===== src/rtl/skew_feeder_if.sv =====
// Operand bus between the operand SRAM side (master) and the skew feeder
// (slave), plus the staged lanes going out to the PE array edge.
//
// Handshake: a vector moves on a rising clock edge exactly when IN_VALID and
// IN_READY are both 1 in the cycle before that edge. IN_DATA must be stable
// while IN_VALID is 1. IN_READY never depends on IN_VALID. OUT_VALID is a
// per-lane qualifier with no back-pressure; the PE array always takes it.
interface skew_feeder_if #(
  parameter int NUM_LANES   = 32,
  parameter int OPND_BWIDTH = 8
);
  logic                             IN_VALID;
  logic                             IN_READY;
  logic [NUM_LANES*OPND_BWIDTH-1:0] IN_DATA;
  logic [NUM_LANES*OPND_BWIDTH-1:0] OUT_DATA;
  logic [NUM_LANES-1:0]             OUT_VALID;

  modport master (
    output IN_VALID, IN_DATA,
    input  IN_READY, OUT_DATA, OUT_VALID
  );

  modport slave (
    input  IN_VALID, IN_DATA,
    output IN_READY, OUT_DATA, OUT_VALID
  );
endinterface


===== src/rtl/skew_feeder.sv =====
// Operand staging unit: accepts one NUM_LANES-wide vector per cycle and
// presents it to the PE array edge either diagonally skewed (lane i delayed
// i cycles) or aligned, then drains the skew tail and pulses DONE.
module skew_feeder #(
  parameter int NUM_LANES      = 32,
  parameter int NUM_LANES_LOG2 = 5,
  parameter int OPND_BWIDTH    = 8,
  parameter int MAX_LEN_LOG2   = 9
) (
  input  logic                    CLK,
  input  logic                    RSTn,
  input  logic                    STALL,
  input  logic                    START,
  input  logic                    MODE_SKEW_in,
  input  logic [MAX_LEN_LOG2-1:0] LEN_in,
  skew_feeder_if.slave            bus,
  output logic                    BUSY_out,
  output logic                    DONE_out,
  output logic [1:0]              dbg_state
);

  typedef enum logic [1:0] {S_IDLE, S_LOAD, S_DRAIN, S_DONE} state_t;

  // Drain runs NUM_LANES-1 cycles: counter values 0 .. NUM_LANES-2.
  localparam logic [NUM_LANES_LOG2-1:0] DRAIN_LAST = NUM_LANES_LOG2'(NUM_LANES - 2);
  localparam logic [NUM_LANES_LOG2-1:0] DRAIN_ONE  = NUM_LANES_LOG2'(1);
  localparam logic [MAX_LEN_LOG2-1:0]   LEN_ONE    = MAX_LEN_LOG2'(1);

  state_t                    state_q, state_d;
  logic [MAX_LEN_LOG2-1:0]   rem_q, rem_d;
  logic [NUM_LANES_LOG2-1:0] drain_q, drain_d;
  logic                      mode_q, mode_d;
  logic                      xfer;

  assign bus.IN_READY = (state_q == S_LOAD) & ~STALL;
  assign xfer         = bus.IN_VALID & bus.IN_READY;
  assign BUSY_out     = (state_q != S_IDLE);
  assign DONE_out     = (state_q == S_DONE);
  assign dbg_state    = state_q;

  // Control registers; STALL freezes the FSM and both counters.
  always_ff @(posedge CLK) begin
    if (!RSTn) begin
      state_q <= S_IDLE;
      rem_q   <= '0;
      drain_q <= '0;
      mode_q  <= 1'b0;
    end else if (!STALL) begin
      state_q <= state_d;
      rem_q   <= rem_d;
      drain_q <= drain_d;
      mode_q  <= mode_d;
    end
  end

  // Next-state and counter updates; mode and length are captured only at START.
  always_comb begin
    state_d = state_q;
    rem_d   = rem_q;
    drain_d = drain_q;
    mode_d  = mode_q;
    case (state_q)
      S_IDLE: begin
        if (START) begin
          mode_d  = MODE_SKEW_in;
          rem_d   = LEN_in;
          drain_d = '0;
          state_d = (LEN_in == '0) ? S_DONE : S_LOAD;
        end
      end
      S_LOAD: begin
        if (xfer) begin
          rem_d = rem_q - LEN_ONE;
          if (rem_q == LEN_ONE) begin
            drain_d = '0;
            state_d = mode_q ? S_DRAIN : S_DONE;
          end
        end
      end
      S_DRAIN: begin
        if (drain_q == DRAIN_LAST) state_d = S_DONE;
        else                       drain_d = drain_q + DRAIN_ONE;
      end
      S_DONE:  state_d = S_IDLE;
      default: state_d = S_IDLE;
    endcase
  end

  // Per-lane shift chains: lane g has g+1 stages of {valid, data}. Stage 0 is
  // loaded on a transfer and otherwise gets a bubble. In aligned mode the
  // deeper stages are flushed with bubbles so a later skewed pass never sees
  // leftover vectors from an aligned pass.
  for (genvar g = 0; g < NUM_LANES; g++) begin : g_lane
    logic [OPND_BWIDTH:0] chain [g+1];
    logic [OPND_BWIDTH:0] lane_out;

    // Advance the chain one stage per un-stalled cycle.
    always_ff @(posedge CLK) begin
      if (!RSTn) begin
        for (int k = 0; k <= g; k++) chain[k] <= '0;
      end else if (!STALL) begin
        chain[0] <= xfer ? {1'b1, bus.IN_DATA[g*OPND_BWIDTH +: OPND_BWIDTH]} : '0;
        for (int k = 1; k <= g; k++) chain[k] <= mode_q ? chain[k-1] : '0;
      end
    end

    // Bubbles carry zero data, so OUT_DATA is already 0 whenever valid is 0.
    assign lane_out = mode_q ? chain[g] : chain[0];
    assign bus.OUT_VALID[g] = lane_out[OPND_BWIDTH];
    assign bus.OUT_DATA[g*OPND_BWIDTH +: OPND_BWIDTH] = lane_out[OPND_BWIDTH-1:0];
  end

endmodule


===== src/flat_wrapper.sv =====
// flat-port wrapper written by rule: the top's interface ports become plain ports
module skew_feeder_flat 
#(
  parameter int NUM_LANES      = 32,
  parameter int NUM_LANES_LOG2 = 5,
  parameter int OPND_BWIDTH    = 8,
  parameter int MAX_LEN_LOG2   = 9
)
  (CLK, RSTn, STALL, START, MODE_SKEW_in, LEN_in, BUSY_out, DONE_out, dbg_state, bus_IN_VALID, bus_IN_DATA, bus_IN_READY, bus_OUT_DATA, bus_OUT_VALID);
  skew_feeder_if #(.NUM_LANES(NUM_LANES), .OPND_BWIDTH(OPND_BWIDTH)) bus_i ();
  input  logic CLK;
  input  logic RSTn;
  input  logic STALL;
  input  logic START;
  input  logic MODE_SKEW_in;
  input  logic [MAX_LEN_LOG2-1:0] LEN_in;
  output logic BUSY_out;
  output logic DONE_out;
  output logic [1:0] dbg_state;
  input wire logic [$bits(bus_i.IN_VALID)-1:0] bus_IN_VALID;
  input wire logic [$bits(bus_i.IN_DATA)-1:0] bus_IN_DATA;
  output wire logic [$bits(bus_i.IN_READY)-1:0] bus_IN_READY;
  output wire logic [$bits(bus_i.OUT_DATA)-1:0] bus_OUT_DATA;
  output wire logic [$bits(bus_i.OUT_VALID)-1:0] bus_OUT_VALID;
  assign bus_i.IN_VALID = bus_IN_VALID;
  assign bus_i.IN_DATA = bus_IN_DATA;
  assign bus_IN_READY = bus_i.IN_READY;
  assign bus_OUT_DATA = bus_i.OUT_DATA;
  assign bus_OUT_VALID = bus_i.OUT_VALID;
  skew_feeder #(.NUM_LANES(NUM_LANES), .NUM_LANES_LOG2(NUM_LANES_LOG2), .OPND_BWIDTH(OPND_BWIDTH), .MAX_LEN_LOG2(MAX_LEN_LOG2)) u_core (.CLK(CLK), .RSTn(RSTn), .STALL(STALL), .START(START), .MODE_SKEW_in(MODE_SKEW_in), .LEN_in(LEN_in), .bus(bus_i), .BUSY_out(BUSY_out), .DONE_out(DONE_out), .dbg_state(dbg_state));
endmodule

===== config.mk =====
export PLATFORM = asap7
export DESIGN_NAME = skew_feeder_flat
export DESIGN_NICKNAME = d
export VERILOG_FILES = /design/src/rtl/skew_feeder_if.sv /design/src/rtl/skew_feeder.sv /design/src/flat_wrapper.sv
export SDC_FILE = /design/constraint.sdc
export NUM_CORES = 2
export LEC_CHECK = 0
export ABC_CLOCK_PERIOD_IN_PS = 260
export BUFFER_PORTS_ARGS = -buffer_cell BUFx2_ASAP7_75t_R
export CAP_MARGIN = 15
export CORE_ASPECT_RATIO = 0.7
export CORE_MARGIN = 1.5
export CORE_UTILIZATION = 61
export CORNER = BC
export CTS_CLUSTER_DIAMETER = 40
export DETAILED_ROUTE_END_ITERATION = 6
export GPL_TIMING_DRIVEN = 0
export PLACE_DENSITY_LB_ADDON = 0.05
export SYNTH_ARGS = -nofsm -noshare
export SYNTH_HDL_FRONTEND = slang
export SYNTH_MEMORY_MAX_BITS = 65536
export SYNTH_SLANG_ARGS = --single-unit

===== constraint.sdc =====
# times in ps, capacitances in fF
create_clock -name CLK -period 260 [get_ports CLK]
set_clock_uncertainty 10 [all_clocks]
set_input_delay 0 -clock CLK [delete_from_list [all_inputs] [get_ports CLK]]
set_output_delay 0 -clock CLK [all_outputs]
set_load 2 [all_outputs]

### Word-level counts from Yosys, hierarchy flattened

Memories as Yosys holds them, arrays and structs flattened.
Index checks and enable logic that the tools add are counted.

* register bits after elaboration: 17
* input bits: 271
* memories kept: 32
* bits in writable memories: 4752

* bitwise operators: 530
* equal/unequal tests: 10
* add/subtract/negate cells: 2
* multiplexer cells: 1107
* reductions and logical operators: 10

Memories
* u_core.g_lane[31].chain: depth 32, bits a word 9, rd ports 32, clocked after Yosys merged registers in 0, wr ports 32, RTL line skew_feeder.sv:94 `logic [OPND_BWIDTH:0] chain [g+1];`
* u_core.g_lane[30].chain: depth 31, bits a word 9, rd ports 31, clocked after Yosys merged registers in 0, wr ports 31, RTL line skew_feeder.sv:94
* u_core.g_lane[29].chain: depth 30, bits a word 9, rd ports 30, clocked after Yosys merged registers in 0, wr ports 30, RTL line skew_feeder.sv:94
* u_core.g_lane[28].chain: depth 29, bits a word 9, rd ports 29, clocked after Yosys merged registers in 0, wr ports 29, RTL line skew_feeder.sv:94
* u_core.g_lane[27].chain: depth 28, bits a word 9, rd ports 28, clocked after Yosys merged registers in 0, wr ports 28, RTL line skew_feeder.sv:94
* u_core.g_lane[26].chain: depth 27, bits a word 9, rd ports 27, clocked after Yosys merged registers in 0, wr ports 27, RTL line skew_feeder.sv:94
* +26 memories

Operator list (count)
* two-way mux 9 bit: 1089
* OR 1 bit: 527
* two-way mux 5 bit: 4
* one-hot mux 9 bit (2 select lines): 1
* one-hot mux 5 bit (3 select lines): 1
* two-way mux 2 bit: 5
* equality test 9 x 1 -> 1 bit, second input constant: 1
* logical NOT 9 bit: 1
* OR reduction 9 bit: 1
* subtractor 9 x 1 -> 9 bit, second input constant: 1
* one-hot mux 2 bit (4 select lines): 1
* two-way mux 1 bit: 6
* != test 2 bit, second input constant: 3
* AND reduction 6 bit: 1
* adder 5 x 1 -> 5 bit, second input constant: 1
* equality test 5 bit, second input constant: 1
* AND reduction 5 bit: 1
* equality test 2 bit, second input constant: 2
* != test 2 x 1 -> 1 bit, second input constant: 2
* AND reduction 4 bit: 1
* nonzero test 2 bit: 2
* AND reduction 3 bit: 1
* nonzero test 3 bit: 1
* bitwise AND 1 bit: 2
* 3 further kinds: 3

### Depth between registers and ports, before layout

* word-level depth: 5
* depth in mapped cells: 7
* gate-level depth less buffers: 5

### Least setup slack after synthesis

OpenSTA, ideal clock, no wires.

* path type: reg2reg
* start point: register u_core.state_q[0] (netlist: u_core.dbg_state[0])
* end point: memory u_core.g_lane[24].chain[0][4] in the netlist's numbering
* period minus slack after synthesis: 200.8 ps
* path slack: 59.2 ps
* required time: 234.6 ps
* cell stages (with the launch flop): 8
* data arrival time: 175.5 ps
* buffers on the path: 3
* path through: DFFHQNx1 -> BUFx6f -> INVx5 -> AND2x2 -> AND4x2 -> BUFx3 -> BUFx2 -> AO32x1

RTL lines
* start, declared: RTL line skew_feeder.sv:29 `state_t state_q, state_d;`
* start signal, assigned: RTL line skew_feeder.sv:49 `state_q <= state_d;`
* end, declared: RTL line skew_feeder.sv:94

### Worst setup path after layout

* start point: register u_core.mode_q
* end point: output bus_OUT_DATA[154]

* word-level cells in the longest chain between the ends: 1

Ends and longest elaborated chain
* start, declared: RTL line skew_feeder.sv:32 `logic mode_q, mode_d;`
* start signal, assigned: RTL line skew_feeder.sv:52 `mode_q <= mode_d;`
* two-way mux 9 bit: RTL line skew_feeder.sv:108 `assign lane_out = mode_q ? chain[g] : chain[0];`
* end, declared: RTL line flat_wrapper.sv:23 `output wire logic [$bits(bus_i.OUT_DATA)-1:0] bus_OUT_DATA;`

Every way passes these cells.

==> metrics.yaml <==
status: "finished with violations"
violations: "setup timing"
final_common_cell: "DFFHQNx1"
drive_gt1_frac: 0.353
die_y_um: 51.4
clock.fmax_mhz: 3050
globalplace.congestion: 0.648
crit_type: "flop to primary output"
synth_compound_area_frac: 0.317
p_per_area_mw_per_mm2: 21200
clock_path_buffers: 4
grt_pass1_vias: 121000
cts_max_level: 4
fin_ws_ps: -67.5
multiInputGateArea_sq_um: 678
finalNetCount: 14600
portBuffers: 562
start_util: 0.615
track_usage: 0.189
irDropWorstVdd_mv: 12.3
clk_pin_slew_worst_paths_ps: 33
clockRootBuffer: "BUFx16f"
via_count: 141000
wl_m2_um: 19700
via_per_inst: 9.39
dr.pass1.iters: 7
fin_area_sq_mm: 0.00242
numCtsBuffers: 194
synth_comb_area_leader: "compound AO/OA/AOI/OAI gates"
m4_usage: 0.105
ys_seq_area_frac: 0.611
p_leak_nw: 1350
drt-wirelength-per-cell_um: 4.19
cts_tree: "built"
syn-cell-area_sq_mm: 0.00204
clock_latency_ps: 114
dieArea_sq_mm: 0.00371
cap_violations: 0
num_io_pins: 564
rsz0062_at_grt: "yes"
syn_nets: 11100
syn_avg_cell_area_sq_um: 0.190
maxSlewHeadroom: 0.574
slew_viol_final: 0
rows: 178
start_kind: "flop"
syn_to_final_growth_pct: 18.6
grt_pass1_wl_um: 83700
placed_area_sq_mm: 0.00210
fin_crit_sh: 1.26
critPathArrivalTime_ps: 318
dr_wl_m4_um: 10300
mostFrequentLayoutCells: "4,281 x DFFHQNx1, 4,007 x OAI22x1, 3,943 x BUFx2, 550 x INVx1, 287 x OA21x2"
finalHoldViolCount: 0
end_kind: "primary output"
tightest_slew_ps: 136
ys_seq_elements: 4281
synthAdderAreaFrac: 0
remaining_drc_errors: 0
grt_use_m2: 0.401
m3_usage: 0.342
core_sq_mm: 0.00332
syn_inst: 10800
ys_types: 31
route.m3.wl_um: 27700
dp_hpwl_um: 41300
required_ps: 250
n_fill_cell: 12700
grt-ovfl-total: 0
wirelength_um: 63100
dp_cells: 11900
finalCriticalPeriod_ps: 328
busiest_layer: "M2"
cts_num_sinks: 4281
setup_violations: 2435
crit_fanout: 10
ys_warn_count: 23
instances_no_fill: 15000
hold_path.class: "input port to flop"
antenna_left: 0
synthXorXnorAreaFrac: 0
die_w_um: 72.2
synth-simple-area-share: 0.0135
num_antenna_cells: 0
regArea_sq_mm: 0.00125
drt_iter0_markers: 4335
grt_start_max_net_pins: 30
==> logic make-up (layout without fill, tap and decap cells) <==
logic type | Yosys count | after routing
simple gates | 313 | 313
compound gates | 4589 | 4589
flops | 4281 | 4281
buf+inv | 1596 | 5321
==> metrics by stage <==
stage | TNS (ps) | power [mW] | setup WS (ps) | hold WS (ps) | util
2_1_floorplan | 0 | 28.8 | 59.2 | -7.38 | -
3_3_place_gp | -17944 | 30.2 | -30.6 | 4.39 | 0.632
3_5_place_dp | -19710 | 30.2 | -30.8 | 4.54 | 0.632
4_1_cts | -38385 | 50.8 | -61.5 | -55.8 | 0.720
5_1_grt | -45099 | 51.9 | -69.5 | -2.66 | 0.730
6_report | -38641 | 51.4 | -67.5 | 0.407 | 0.730
==> cell usage after synthesis <==
library cell  instances  area share
NAND2x1             261       0.011
AND4x2                1    0.000057
AND5x1                2     0.00011
OR3x1                10     0.00043
OR2x2                 1    0.000043
DFFHQNx1           4281        0.61
AO21x1               11     0.00047
BUFx4                23      0.0011
BUFx3               177      0.0076
OAI22x1            4007        0.29
INVx1               550       0.012
BUFx4f              109      0.0062
NOR2x1                6     0.00026
OA21x2              287       0.014
AOI221x1              2     0.00020
OA221x2               1     0.00011
OA31x2                1     0.00011
BUFx6f              119      0.0085
AOI21x1               8     0.00046
AO32x1              260       0.015
AND3x1                8     0.00034
OA211x2               5     0.00029
INVx5                 1    0.000050
AND4x1                9     0.00045
BUFx2               606       0.022
OAI21x1               4     0.00023
AND2x2               12     0.00051
BUFx12f              10      0.0013
OR4x1                 3     0.00015
INVx2                 1    0.000029
AO22x1                3     0.00019
==> layer usage <==
layer  part of all wire  vias up
M5                0.076      327
M7               0.0041        -
M3                 0.44    13300
M2                 0.31    76700
M4                 0.16     3504
M6               0.0053      110
M1                    -    47200
==> area by class of cell <==
cell class	instances	area share
Buffer	1044	0.0419
Clock buffer	303	0.0430
Clock inverter	36	0.00156
Inverter	552	0.00999
Multi-Input combinational cell	4902	0.280
Sequential cell	4281	0.515
Tap cell	536	0.00645
Timing Repair Buffer	3386	0.102
==> where the power goes <==
group / internal [mW] / switching, mW
registers: 24.9 / 0.188
clock network: 12.0 / 8.65
logic: 2.26 / 3.39
total: 39.1 / 12.2
==> critical path, cell delays in order, from the launching register on <==
cell	delay (ps)
DFFHQNx1	40
BUFx6f	20
BUFx12f	20
BUFx10	19
NAND2x1	28
OA21x2	22
BUFx2	17
==> registers in the layout (all words and copies together), names as in the netlist <==
register             count
u_core.dbg_state         2
u_core.rem_q             9
u_core.mode_q            1
u_core.drain_q           5
u_core.g_lane.chain   4264
==> path summary, 6_finish.rpt <==
path | start | endpoint | slack (ps) | cells past startpoint
setup / recovery | u_core.mode_q | bus_OUT_DATA[154] | -68 | 6
hold / removal | bus_IN_DATA[196] | u_core.g_lane[24].chain[0][4] | 0.4 | 11
setup reg to reg | u_core.mode_q | u_core.g_lane[30].chain[0][145] | -44 | 6
hold reg to reg | u_core.g_lane[22].chain[0][168] | u_core.g_lane[22].chain[0][177] | 14 | 1
==> what timing repair did <==
action | 4_1_cts | 5_1_grt
pin swaps | 40 | 4
gates cloned | 0 | 3
hold buffers | 2446 | 361
hold endpoints to repair | 1422 | 106
setup buffers | 3 | 11
setup endpoints to repair | 2344 | 2630
gates resized for setup | 223 | 48
(Power assumes the default switching activity.)
